<file path="src/rtl/wir_sel_ctrl_if.sv">
// WSP-side wrapper-instruction bus for wir_sel_ctrl.
// Carries parity_err only when WIR_PARITY_EN is defined.
interface wir_sel_ctrl_if #(
    parameter int NUM_MUX = 8,
    parameter int WIR_LEN = 3
);
    logic               wsi;
    logic               select_wir;
    logic               capture_wr;
    logic               shift_wr;
    logic               update_wr;
    logic               wso_wir;
    logic [WIR_LEN-1:0] instr;
    logic [NUM_MUX-1:0] mux_sel;
    logic               se;
    logic               he;
    logic               busy;
`ifdef WIR_PARITY_EN
    logic               parity_err;

    modport master (
        output wsi, select_wir, capture_wr, shift_wr, update_wr,
        input  wso_wir, instr, mux_sel, se, he, busy, parity_err
    );
    modport slave (
        input  wsi, select_wir, capture_wr, shift_wr, update_wr,
        output wso_wir, instr, mux_sel, se, he, busy, parity_err
    );
`else
    modport master (
        output wsi, select_wir, capture_wr, shift_wr, update_wr,
        input  wso_wir, instr, mux_sel, se, he, busy
    );
    modport slave (
        input  wsi, select_wir, capture_wr, shift_wr, update_wr,
        output wso_wir, instr, mux_sel, se, he, busy
    );
`endif
endinterface

</file>
<file path="src/rtl/wir_sel_ctrl.sv">
// IEEE 1500 WIR controller: serial WIR, registered mux/SE/HE decode, safe-state sequencer.
// Optional feature: WIR_PARITY_EN adds an odd-parity bit to the WIR and a parity_err pulse.
module wir_sel_ctrl #(
    parameter int                 NUM_MUX  = 8,
    parameter int                 WIR_LEN  = 3,
    parameter logic [NUM_MUX-1:0] WPC_MASK = NUM_MUX'(8'b0011_1000),
    parameter int                 SAFE_CYC = 2
) (
    input  logic          clk,
    input  logic          rst,
    wir_sel_ctrl_if.slave bus
);

`ifdef WIR_PARITY_EN
    localparam int SRW = WIR_LEN + 1;
`else
    localparam int SRW = WIR_LEN;
`endif

    localparam logic [WIR_LEN-1:0] OP_WPC    = WIR_LEN'(1);
    localparam logic [WIR_LEN-1:0] OP_EXTEST = WIR_LEN'(2);
    localparam logic [WIR_LEN-1:0] OP_INTEST = WIR_LEN'(3);
    localparam logic [3:0]         CNT_INIT  = 4'(SAFE_CYC - 1);

    typedef enum logic {ACTIVE, SAFE} state_e;

    typedef struct packed {
        logic [NUM_MUX-1:0] mux;
        logic               se;
        logic               he;
    } dec_t;

    localparam dec_t DEC_BYP = '{mux: '0, se: 1'b0, he: 1'b1};

    function automatic dec_t decode(input logic [WIR_LEN-1:0] op);
        dec_t d;
        d = DEC_BYP;
        unique case (1'b1)
            (op == OP_WPC):    d = '{mux: WPC_MASK, se: 1'b1, he: 1'b0};
            (op == OP_EXTEST): d = '{mux: '1, se: 1'b0, he: 1'b1};
            (op == OP_INTEST): d = '{mux: '1, se: 1'b1, he: 1'b0};
            default:           d = DEC_BYP;
        endcase
        return d;
    endfunction

    logic [SRW-1:0]     sr_q, sr_d, cap_val;
    logic [WIR_LEN-1:0] instr_q, op;
    state_e             state_q;
    logic [3:0]         cnt_q;
    dec_t               out_q, dec_op, dec_act;
    logic               busy_q, perr_q;
    logic               upd_en, par_ok, load;

    assign op = sr_q[WIR_LEN-1:0];

`ifdef WIR_PARITY_EN
    assign par_ok  = ^sr_q;
    assign cap_val = {~^instr_q, instr_q};
`else
    assign par_ok  = 1'b1;
    assign cap_val = instr_q;
`endif

    assign upd_en  = bus.select_wir & bus.update_wr;
    assign load    = upd_en & par_ok & (op != instr_q);
    assign dec_op  = decode(op);
    assign dec_act = decode(instr_q);

    // Capture wins over shift; update always sees the pre-edge shift stage.
    always_comb begin
        sr_d = sr_q;
        if (bus.select_wir) begin
            if (bus.capture_wr)
                sr_d = cap_val;
            else if (bus.shift_wr)
                sr_d = {bus.wsi, sr_q[SRW-1:1]};
        end
    end

    always_ff @(posedge clk) begin
        if (rst) begin
            sr_q    <= '0;
            instr_q <= '0;
            state_q <= ACTIVE;
            cnt_q   <= '0;
            out_q   <= DEC_BYP;
            busy_q  <= 1'b0;
            perr_q  <= 1'b0;
        end else begin
            sr_q   <= sr_d;
            perr_q <= upd_en & ~par_ok;
            if (load) begin
                instr_q <= op;
                if (SAFE_CYC == 0) begin
                    state_q <= ACTIVE;
                    out_q   <= dec_op;
                    busy_q  <= 1'b0;
                end else begin
                    // counter holds remaining safe cycles minus one
                    state_q <= SAFE;
                    cnt_q   <= CNT_INIT;
                    out_q   <= DEC_BYP;
                    busy_q  <= 1'b1;
                end
            end else if (state_q == SAFE) begin
                if (cnt_q == '0) begin
                    state_q <= ACTIVE;
                    out_q   <= dec_act;
                    busy_q  <= 1'b0;
                end else begin
                    cnt_q <= cnt_q - 4'd1;
                end
            end
        end
    end

    assign bus.wso_wir = sr_q[0];
    assign bus.instr   = instr_q;
    assign bus.mux_sel = out_q.mux;
    assign bus.se      = out_q.se;
    assign bus.he      = out_q.he;
    assign bus.busy    = busy_q;
`ifdef WIR_PARITY_EN
    assign bus.parity_err = perr_q;
`else
    logic unused_perr;
    assign unused_perr = perr_q;
`endif

endmodule

</file>
<file path="src/flat_wrapper.sv">
// flat-port wrapper written by rule: the top's interface ports become plain ports
module wir_sel_ctrl_flat 
#(
    parameter int                 NUM_MUX  = 8,
    parameter int                 WIR_LEN  = 3,
    parameter logic [NUM_MUX-1:0] WPC_MASK = NUM_MUX'(8'b0011_1000),
    parameter int                 SAFE_CYC = 2
)
  (clk, rst, bus_wsi, bus_select_wir, bus_capture_wr, bus_shift_wr, bus_update_wr, bus_wso_wir, bus_instr, bus_mux_sel, bus_se, bus_he, bus_busy);
  wir_sel_ctrl_if #(.NUM_MUX(NUM_MUX), .WIR_LEN(WIR_LEN)) bus_i ();
  input  logic clk;
  input  logic rst;
  input wire logic [$bits(bus_i.wsi)-1:0] bus_wsi;
  input wire logic [$bits(bus_i.select_wir)-1:0] bus_select_wir;
  input wire logic [$bits(bus_i.capture_wr)-1:0] bus_capture_wr;
  input wire logic [$bits(bus_i.shift_wr)-1:0] bus_shift_wr;
  input wire logic [$bits(bus_i.update_wr)-1:0] bus_update_wr;
  output wire logic [$bits(bus_i.wso_wir)-1:0] bus_wso_wir;
  output wire logic [$bits(bus_i.instr)-1:0] bus_instr;
  output wire logic [$bits(bus_i.mux_sel)-1:0] bus_mux_sel;
  output wire logic [$bits(bus_i.se)-1:0] bus_se;
  output wire logic [$bits(bus_i.he)-1:0] bus_he;
  output wire logic [$bits(bus_i.busy)-1:0] bus_busy;
  assign bus_i.wsi = bus_wsi;
  assign bus_i.select_wir = bus_select_wir;
  assign bus_i.capture_wr = bus_capture_wr;
  assign bus_i.shift_wr = bus_shift_wr;
  assign bus_i.update_wr = bus_update_wr;
  assign bus_wso_wir = bus_i.wso_wir;
  assign bus_instr = bus_i.instr;
  assign bus_mux_sel = bus_i.mux_sel;
  assign bus_se = bus_i.se;
  assign bus_he = bus_i.he;
  assign bus_busy = bus_i.busy;
  wir_sel_ctrl #(.NUM_MUX(NUM_MUX), .WIR_LEN(WIR_LEN), .WPC_MASK(WPC_MASK), .SAFE_CYC(SAFE_CYC)) u_core (.clk(clk), .rst(rst), .bus(bus_i));
endmodule
</file>
<file path="config.mk">
export PLATFORM = ihp-sg13g2
export DESIGN_NAME = wir_sel_ctrl_flat
export DESIGN_NICKNAME = d
export VERILOG_FILES = /design/src/rtl/wir_sel_ctrl_if.sv /design/src/rtl/wir_sel_ctrl.sv /design/src/flat_wrapper.sv
export SDC_FILE = /design/constraint.sdc
export NUM_CORES = 1
export LEC_CHECK = 0
export BUFFER_PORTS_ARGS = -buffer_cell sg13g2_buf_4
export CORE_MARGIN = 35
export CORE_UTILIZATION = 31
export DETAILED_ROUTE_END_ITERATION = 12
export PLACE_DENSITY_LB_ADDON = 0.12
export SYNTH_ARGS = -nofsm -noshare
export SYNTH_HDL_FRONTEND = slang
export SYNTH_SLANG_ARGS = --single-unit
</file>
<file path="constraint.sdc">
create_clock -name clk -period 2.14 [get_ports clk]
set_input_delay 0.428 -clock clk [delete_from_list [all_inputs] [get_ports clk]]
set_output_delay 0.428 -clock clk [all_outputs]
set_load 0.005 [all_outputs]
</file>
# ---- After elaboration in Yosys (flattened, before gate mapping)
# Index checks and enable logic that the tools add are counted.
dict set report classes {
  n_addsub 1
  n_eq_ne 5
  n_mux 12
  n_bitwise 3
  n_reduce_logical 10
}
# cell count
set ops {}
lappend ops {{$pmux W10 S3} 1}
lappend ops {{$reduce_and A2 Y1} 5}
lappend ops {{$mux W1} 9}
lappend ops {{$eq A3 B2 Y1 const B} 2}
lappend ops {{$mux W3} 2}
lappend ops {{$reduce_bool A2 Y1} 3}
lappend ops {{$logic_not A4 Y1} 1}
lappend ops {{$sub A4 B1 Y4 const B} 1}
lappend ops {{$eq A3 B1 Y1 const B} 1}
lappend ops {{$ne A3 B3 Y1} 1}
lappend ops {{$and A1 B1 Y1} 2}
lappend ops {{$ne A2 B1 Y1 const B} 1}
lappend ops {{$reduce_or A2 Y1} 1}
lappend ops {{$not A1 Y1} 1}
dict set report totals {
  register_bits 22
  inputBits 7
  out_inout_bits 15
  elab_cells 40
}

# ---- Longest topological paths before layout
# Gate-level depths: netlist of the first run.
dict set report logic_depth {
  depth_word 4
  mapped_depth 5
}

# ---- Worst setup path after synthesis of the first run
# No wires, ideal clock.
dict set report synth_path {
  kind {input to register}
  from {input bus_update_wr}
  to {register u_core.out_q, in the netlist u_core.bus.he}
  arrival_time_ns 0.809
  path_slack_ns 1.214
  cell_stages 4
  n_path_buf 1
  cell_sequence {and2_1 -> a21o_1 -> buf_4 -> a21o_1}
}
dict set report synth_via {
  elab_chain_cells 3
}
# element line_no
set synth_rtl {}
lappend synth_rtl {{from (decl)} flat_wrapper.sv:17} ;# input wire logic [$bits(bus_i.update_wr)-1:0] bus_update_wr;
lappend synth_rtl {{$and A1 B1 Y1} wir_sel_ctrl.sv:65} ;# assign upd_en = bus.select_wir & bus.update_wr;
lappend synth_rtl {{$and A1 B1 Y1} wir_sel_ctrl.sv:66} ;# assign load = upd_en & par_ok & (op != instr_q);
lappend synth_rtl {{$reduce_or A2 Y1 (no line)} n/a}
lappend synth_rtl {{to (signal assigned)} wir_sel_ctrl.sv:97} ;# out_q <= dec_op;
lappend synth_rtl {{to (signal assigned)} wir_sel_ctrl.sv:109} ;# out_q <= dec_act;
lappend synth_rtl {{to (decl)} wir_sel_ctrl.sv:51} ;# dec_t out_q, dec_op, dec_act;
# Every way passes these cells.
# A chain may end at the register's enable or synchronous reset.

# ---- Worst setup path in the final report of the first run
dict set report layout_path {
  from {register u_core.instr_q[2] (netlist: u_core.bus.instr[2])}
  to {output bus_instr[2]}
}
# element line_no
set layout_rtl {}
lappend layout_rtl {{from (decl)} wir_sel_ctrl.sv:48} ;# logic [WIR_LEN-1:0] instr_q, op;
lappend layout_rtl {{from (signal assigned)} wir_sel_ctrl.sv:94} ;# instr_q <= op;
lappend layout_rtl {{to (decl)} flat_wrapper.sv:19} ;# output wire logic [$bits(bus_i.instr)-1:0] bus_instr;
# No word-level cell between the ends.

==> out/results.txt, run 1 <==
Cell area after layout: 0.00187 mm²
Synth top area share: 53.3%
Worst Hold Class: reg -> reg
Yosys warnings: 1
Final Power: 0.000539 W
Slowest cell on crit path: dfrbpq_1
Layout Nets: 135
I/O Pins: 22
Leakage power total: 165 nW
Antenna cell count: 0
Number of buffers and inverters on the critical path: 1
Worst path max stage delay: 0.26 ns
RSZ-0062 raised after global routing: no
Peak VDD IR: 1.88 mV
Number of vias per cell: 5.30
Global-route wire length before repair: 4.63 mm
Layout Cells excl Fill: 126
Tap cells: 0
DP HPWL: 2.50 mm
Root buf cell: buf_2
Number of fillers in the final layout: 287
Final Hold Vio Count: 0
CP endpoint kind: output pin
Maximum buffer depth of the clock tree: 2
IO buf count: 21
Clock Sinks: 16
Cell Chain, Critical Path: buf_4
# DRC: 0
H-tree depth: 2
Wire per inst: 24.0 µm
Max_cap viols: 0
Die Wd: 139 µm
Actual slew at the worst max-slew pin: 0.239 ns
Run status: finished, final reports clean
Seq/Total Area, Yosys: 53.3%
Worst-path maximum fanout: 7
Syn avg cell area: 16.0 µm²
Global Route Usage Sum: 2.23%
Worst-Skew Late Latency: 0.19 ns
Fmax: 988 MHz
Final setup fails: 0
TNS Setup: 0 ns
Wire length on Metal3: 1.35 mm
Crit path DAT: 0.58 ns
Drt pass-1 iters: 4
Routability cong.: 0.516
Clk_skew: 0.00864 ns
Synth unique cells: 22
Initial antenna violation count: 0
Remaining Overflow, GRT: 0
Synth area leader: dfrbpq_1
Detailed Route WL: 3.02 mm
Startpoint types: flip-flop
Vias: 668
Ys flop type: dfrbpq_1
Critical path type: reg -> out
Reg clk slew, reported paths: 0.05 ns
Number of CTS-inserted buffers: 5
DR iter-0 viols: 35
Share of layout cells above drive strength 1: 22.2%
CTS tree: done
Top post-synthesis cells by area: dfrbpq_1 (53%), a21oi_1 (11%), nand2_1 (7.4%)
Die Ht: 139 µm
DR WL Metal4: 26 µm
Post-DRT Antenna Nets: 0
# rows: 17
Most common cell in the netlist: a21oi_1
CORE AREA: 0.00441 mm²
Placed Area: 0.00182 mm²
Post-Place Cells: 121
Largest net degree at the start of global routing: 9
Period minus WS final: 1.01 ns
Cell Area, Synth: 0.00147 mm²
Initial Util: 33.4%
Pins over their fanout limit: 0
Hold slack final: 0.320 ns
Synth Instances: 92
Tcrit/Tclk final: 47.3%
Vias in the first global route: 698
R2R Setup Slk: 1.16 ns
Critical path's top delay family: flip-flops
Cts repair resizes: 0
Synth top cells by count: a21oi_1 (18), dfrbpq_1 (16), nand2_1 (15), nor2_1 (8), buf_1 (6)
Area Growth Syn to Fin: 26.8%
Relative slew margins: 90.5%
Fin. max-slew vios: 0
Hold_buf cts: 0
Worst EP required: 1.71 ns
Register bit total from synthesis: 16
PwrDens: 289 mW/mm²
Post-CTS repair timing setup buffer count: 0
Die area: 0.0193 mm²
DRT Metal2 WL: 1.65 mm
-- through the flow --
step | worst slack, ns | utilization [%]
2_1_floorplan | 1.21 | -
3_3_place_gp | 1.06 | 41.3
3_5_place_dp | 1.05 | 41.3
4_1_cts | 1.10 | 42.3
5_1_grt | 1.06 | 42.3
6_report | 1.13 | 42.3
-- kinds of logic after synthesis --
| group | after synthesis | synth area share [%] |
|---|---|---|
| AOI/OAI and AO/OA | 23 | 14.7 |
| other | 1 | 0.493 |
| xor gates and xnor gates | 3 | 2.96 |
| DFF | 16 | 53.3 |
| buffers and inverters | 10 | 5.67 |
| and+or+nand+nor | 39 | 22.9 |
-- flip-flops by register name, indices dropped and copies added (netlist names) --
name,cells
u_core.op,3
u_core.state_q,1
u_core.bus.mux_sel,2
u_core.bus.se,1
u_core.bus.instr,3
u_core.bus.he,1
u_core.bus.busy,1
u_core.cnt_q,4
-- placed cells by master, fill, tap and decap left out --
master,Yosys,layout
buf_4,2,21
a21oi_1,18,18
dfrbpq_1,16,16
tiehi,1,16
nand2_1,15,15
nor2_1,8,8
buf_2,0,5
nand2b_1,4,4
xnor2_1,3,3
o21ai_1,3,3
a21o_1,2,2
nor3_1,2,2
nand3b_1,2,2
inv_1,2,2
and2_1,1,1
nand3_1,1,1
nand2b_2,1,1
or3_1,1,1
or2_1,1,1
nor4_1,1,1
nor3_2,1,1
nor2b_1,1,1
buf_1,6,1
-- power by group --
part | switching (W) | total (W) | internal [W]
combinational | 0.0000127 | 0.0000229 | 0.0000101
clock | 0.0000661 | 0.000112 | 0.0000462
sequential | 0.00000146 | 0.000404 | 0.000403
total | 0.0000802 | 0.000539 | 0.000459
-- routing by layer --
layer	up-vias	track usage, %	share of wire (%)
Metal5	-	0	0
Metal4	0	0	0.86
Metal3	8	3.55	45
Metal2	294	5.58	54
Metal1	366	-	-
-- final cells by class --
type                       count  area, µm²  area share, %
sequential                    16        784           42.0
tie                           16        116           6.23
inverter                       2       10.9          0.584
timing repair buffer          22        312           16.7
multi-input combinational     65        597           32.0
clock buffer                   5       45.4           2.43
-- worst paths after layout --
path,cells after the start,start,to
max,1,u_core.bus.instr[2],bus_instr[2]
min reg2reg,2,u_core.cnt_q[3],u_core.cnt_q[3]
max reg2reg,4,u_core.bus.instr[2],u_core.bus.he
min,2,u_core.cnt_q[3],u_core.cnt_q[3]
Power figures use the tool's default switching activity.
==> inputs of run 2 (changes only) <==
==> constraint.sdc (replaced) <==
create_clock -name clk -period 1 [get_ports clk]
set_input_delay 0.2 -clock clk [delete_from_list [all_inputs] [get_ports clk]]
set_output_delay 0.2 -clock clk [all_outputs]
set_load 0.005 [all_outputs]
==> run 2 against run 1 <==
Worst setup slack got worse by 1.0 ns. Clock-buffer cell count unchanged. Largest cell class unchanged. Critical path depth grew 3.
==> out/results.txt, run 2 (same netlist as run 1, synthesis figures left out) <==
Crit path DAT: 0.97 ns (+0.39 ns)
Worst-Skew Late Latency: 0.19 ns (about the same)
Root buf cell: buf_2
Share of layout cells above drive strength 1: 22.5% (+0.26 points)
Fmax: 1130 MHz
Placed Area: 0.00184 mm² (+1.2%)
CORE AREA: 0.00441 mm² (unchanged)
Largest register FFs: 4 (unchanged)
Worst setup path start: u_core.op[0]
Fin. max-slew vios: 0 (unchanged)
Largest net degree at the start of global routing: 9 (unchanged)
Final setup fails: 0 (unchanged)
# rows: 17 (unchanged)
IO buf count: 21 (unchanged)
Cts repair resizes: 0 (unchanged)
# DRC: 0 (unchanged)
Final Power: 0.00115 W (+110%)
Routability cong.: 0.514 (-0.35%)
Initial Util: 33.4% (unchanged)
Initial antenna violation count: 0 (unchanged)
R2R cell count: 4 (unchanged)
Wire per inst: 23.1 µm (-3.7%)
Tcrit/Tclk final: 88.8%
Period minus WS final: 0.888 ns
DP HPWL: 2.51 mm (+0.42%)
Number of vias per cell: 5.10 (-3.8%)
Worst path depth: 4 (+3)
Final Hold Vio Count: 0 (unchanged)
Detailed Route WL: 2.98 mm (-1.5%)
Critical path's top delay family: compound AO/OA/AOI/OAI gates
Worst-path maximum fanout: 7 (unchanged)
Startpoint types: flip-flop
Peak VDD IR: 6.86 mV (+260%)
PwrDens: 609 mW/mm² (+110%)
I/O Pins: 22 (unchanged)
Vias in the first global route: 747 (+7.0%)
Maximum buffer depth of the clock tree: 2 (unchanged)
Cell Chain, Critical Path: xnor2_1 > nand3_1 > a21o_2 > a21o_1
Leakage power total: 165 nW (+0.49%)
Actual slew at the worst max-slew pin: 0.261 ns (+0.0226 ns)
Clk_skew: 0.00941 ns (+0.000767 ns)
Layout Nets: 138 (+2.2%)
Worst hold stages: 2 (unchanged)
Antenna cell count: 0 (unchanged)
Cell area after layout: 0.00189 mm² (+1.3%)
Drt pass-1 iters: 4 (unchanged)
Max_cap viols: 0 (unchanged)
Most common cell after layout, fill and taps aside: buf_4
Remaining Overflow, GRT: 0 (unchanged)
H-tree depth: 2 (unchanged)
Die Wd: 139 µm (unchanged)
CTS tree: done
Die Ht: 139 µm (unchanged)
Tap cells: 0 (unchanged)
Hold slack final: 0.153 ns (-0.167 ns)
TNS Setup: 0 ns (unchanged)
Run status: finished, final reports clean
Critical R2R Launch: u_core.op[0]
Post-DRT Antenna Nets: 0 (unchanged)
Worst path max stage delay: 0.23 ns (-0.03 ns)
Most frequent cells in the layout: buf_4 (21), a21oi_1 (18), dfrbpq_1 (16), tiehi (16), nand2_1 (15)
Vias: 658 (-1.5%)
Number of buffers and inverters on the critical path: 0 (-1)
Number of CTS-inserted buffers: 5 (unchanged)
Worst EP required: 1.08 ns (-0.63 ns)
Area Growth Syn to Fin: 28.4%
Reg clk slew, reported paths: 0.06 ns (about the same)
Hold Crit Start: rst
Critical path type: reg -> reg
Post-CTS repair timing setup buffer count: 0 (unchanged)
RSZ-0062 raised after global routing: no
CP endpoint kind: flip-flop
Pins over their fanout limit: 0 (unchanged)
Die area: 0.0193 mm² (unchanged)
Worst Hold Class: in -> reg
Hold_buf cts: 0 (unchanged)
Global-route wire length before repair: 4.90 mm (+5.8%)
Global Route Usage Sum: 2.34% (+0.11 points)
Most flop-heavy register: u_core.cnt_q
Slowest cell on crit path: dfrbpq_1
Relative slew margins: 89.6% (-0.90 points)
DR iter-0 viols: 46 (+31%)
Clock Sinks: 16 (unchanged)
==> run 2: changes by cell type in the layout (fill, tap and decap cells not counted), sizes merged <==
cell	delta
buf	+3
==> run 2: worst paths after layout <==
| check | endpoint | slack (ns) |
|---|---|---|
| worst max-delay path | u_core.bus.he | 0.11 |
| worst min-delay path | u_core.op[1] | 0.15 |
| worst max register to register | u_core.bus.he | 0.11 |
| worst min register to register | u_core.bus.se | 0.31 |
==> run 2: through the flow <==
step	utilization (%)	cells	setup slack [ns]
5_1_grt	42.8	129	0.0213
3_3_place_gp	41.8	124	0.118
6_report	42.8	129	0.112
4_1_cts	42.8	129	0.0763
3_5_place_dp	41.8	124	0.0906
2_1_floorplan	-	107	0.149
==> run 2: area by class of cell <==
class,count,area (µm²)
timing repair buffer,25,334
inverter,2,10.9
multi-input combinational,65,599
clock buffer,5,45.4
sequential,16,784
tie,16,116
fill,281,2520
==> run 2: metal layers <==
layer	wire [µm]	vias up	track usage [%]
Metal5	0	-	0
Metal4	22	0	0
Metal3	1390	6	4.11
Metal2	1560	280	5.35
Metal1	-	372	-
==> run 2: report_power, final <==
group / total [W] / internal, W / switching [W]
Clock: 0.000235 / 0.0000988 / 0.000137
Combinational: 0.0000500 / 0.0000224 / 0.0000277
Sequential: 0.000865 / 0.000862 / 0.00000247
Total: 0.00115 / 0.000983 / 0.000167
==> inputs of run 3 (changes only) <==
==> constraint.sdc (replaced) <==
create_clock -name clk -period 0.9 [get_ports clk]
set_input_delay 0.18 -clock clk [delete_from_list [all_inputs] [get_ports clk]]
set_output_delay 0.18 -clock clk [all_outputs]
set_load 0.005 [all_outputs]
==> run 3 against run 2 <==
Register-to-register slack worse by 0.05 ns. Largest power group unchanged. Clock power is 14% higher. Routed wire length is 0.64% higher. Hold slack worse by 0.021 ns. Non-clock buffer count is 7 higher. Highest routed layer is now Metal3. Combinational power is 20% higher. Critical path type unchanged.
==> out/results.txt, run 3 (same netlist as run 1, synthesis figures left out) <==
Startpoint types: flip-flop
Die area: 0.0193 mm² (unchanged)
Hold_buf cts: 0 (unchanged)
Worst setup margin: 0.0614 ns (-0.0503 ns)
Vias in the first global route: 742 (-0.67%)
Leakage power total: 161 nW (-2.5%)
Maximum buffer depth of the clock tree: 2 (unchanged)
TNS Setup: 0 ns (unchanged)
Die Ht: 139 µm (unchanged)
Post-DRT Antenna Nets: 0 (unchanged)
Remaining Overflow, GRT: 0 (unchanged)
Peak VDD IR: 3.81 mV (-44%)
Final setup fails: 0 (unchanged)
I/O Pins: 22 (unchanged)
Slowest cell on crit path: dfrbpq_1
Drt pass-1 iters: 4 (unchanged)
Max_cap viols: 0 (unchanged)
# DRC: 0 (unchanged)
Number of CTS-inserted buffers: 5 (unchanged)
Final Hold Vio Count: 0 (unchanged)
CP endpoint kind: flip-flop
Run status: finished, final reports clean
Vias: 680 (+3.3%)
Worst path max stage delay: 0.20 ns (-0.03 ns)
Reg clk slew, reported paths: 0.06 ns (about the same)
DP HPWL: 2.52 mm (+0.60%)
Clk pwr share: 20.8% (+0.3 points)
RSZ-0062 raised after global routing: no
Tap cells: 0 (unchanged)
Global Route Usage Sum: 2.34% (unchanged)
IO buf count: 21 (unchanged)
Sequential fraction of design power: 74.5% (-0.7 points)
Fin. max-slew vios: 0 (unchanged)
Die Wd: 139 µm (unchanged)
DR top layer: Metal3
# rows: 17 (unchanged)
Relative slew margins: 89.3% (-0.28 points)
Pins over their fanout limit: 0 (unchanged)
CTS tree: done
Internal: 0.00109 W (+11%)
DR iter-0 viols: 26 (-43%)
Most flop-heavy register: u_core.cnt_q
PwrDens: 663 mW/mm² (+8.8%)
Routability cong.: 0.517 (+0.68%)
Switching power share of the total: 15.0% (+0.53 points)
Most frequent cells in the layout: buf_4 (21), a21oi_1 (18), dfrbpq_1 (16), tiehi (16), nand2_1 (15)
Largest register FFs: 4 (unchanged)
DRT Metal2 WL: 1.56 mm (-0.13%)
Number of fillers in the final layout: 283 (+0.71%)
Switching power: 0.000193 W (+16%)
Critical path's top delay family: compound AO/OA/AOI/OAI gates
Fmax: 1190 MHz (+5.9%)
Post-Place Cells: 130 (+4.8%)
Layout Cells excl Fill: 136 (+5.4%)
Most common cell after layout, fill and taps aside: buf_4
Actual slew at the worst max-slew pin: 0.268 ns (+0.00700 ns)
Wire per inst: 22.0 µm (-4.5%)
Global-route wire length before repair: 4.86 mm (-0.74%)
CORE AREA: 0.00441 mm² (unchanged)
Area Growth Syn to Fin: 32.1%
Initial Util: 33.4% (unchanged)
Number of buffers and inverters on the critical path: 0 (unchanged)
Wire length on Metal3: 1.44 mm (+3.1%)
H-tree depth: 2 (unchanged)
Initial antenna violation count: 0 (unchanged)
Period minus WS final: 0.839 ns (-0.0497 ns)
Layout Nets: 145 (+5.1%)
Worst EP required: 0.98 ns (-0.10 ns)
Tcrit/Tclk final: 93.2% (+4.4 points)
Worst-path maximum fanout: 7 (unchanged)
Setup WS pre-CTS: 0.0371 ns (-0.0535 ns)
Root buf cell: buf_2
Crit path DAT: 0.92 ns (-0.05 ns)
Combinational share of power: 4.7% (+0.3 points)
Critical path type: reg -> reg
Clk_skew: 0.00955 ns (+0.000146 ns)
Antenna cell count: 0 (unchanged)
Largest net degree at the start of global routing: 9 (unchanged)
Worst-Skew Late Latency: 0.19 ns (about the same)
Share of layout cells above drive strength 1: 22.8% (+0.31 points)
Cell Chain, Critical Path: xnor2_1 > nand3_1 > a21o_2 > a21o_1
Worst Hold Class: in -> reg
Detailed Route WL: 3.00 mm (+0.64%)
Clock Sinks: 16 (unchanged)
Hold slack final: 0.131 ns (-0.0215 ns)
Number of vias per cell: 5.00 (-2.0%)
DR WL Metal4: 0 µm (-100%)
-- run 3: what timing repair did --
action                     4_1_cts  5_1_grt
resized for setup                0        3
setup buffers                    0        1
setup endpoints to repair        0        7
-- run 3: area by class of cell --
cell class	instances	area (µm²)	area share [%]
clock buffer	5	45.4	2.33
sequential	16	784	40.3
timing repair buffer	32	388	20.0
tie	16	116	5.98
inverter	2	10.9	0.560
multi-input combinational	65	599	30.8
-- run 3: through the flow --
step	instance area (µm²)	power [W]	utilization [%]
3_5_place_dp	1890	0.00103	42.7
4_1_cts	1930	0.00129	43.8
6_report	1940	0.00129	44.1
2_1_floorplan	1580	0.00101	-
3_3_place_gp	1890	0.00103	42.7
5_1_grt	1940	0.00133	44.1
-- run 3: routing by layer --
metal	track usage (%)	up-vias
Metal1	-	390
Metal2	5.37	290
Metal3	4.09	0
Metal4	0	0
Metal5	0	-
-- run 3: final timing paths --
kind                            start                   to  slack (ns)  cells past startpoint
hold reg to reg         u_core.bus.se        u_core.bus.se        0.30                      2
setup reg to reg  u_core.bus.instr[0]        u_core.bus.he        0.06                      4
hold / removal                    rst  u_core.bus.instr[0]        0.13                      2
setup / recovery  u_core.bus.instr[0]        u_core.bus.he        0.06                      4
-- run 3: power by group through the flow --
stage	Combinational (W)	Sequential [W]	Clock, W
global route	0.0000670	0.000957	0.000310
floorplan	0.0000331	0.000974	0
finish	0.0000599	0.000960	0.000268
detailed placement	0.0000586	0.000974	0
CTS	0.0000588	0.000959	0.000277
global placement	0.0000575	0.000974	0
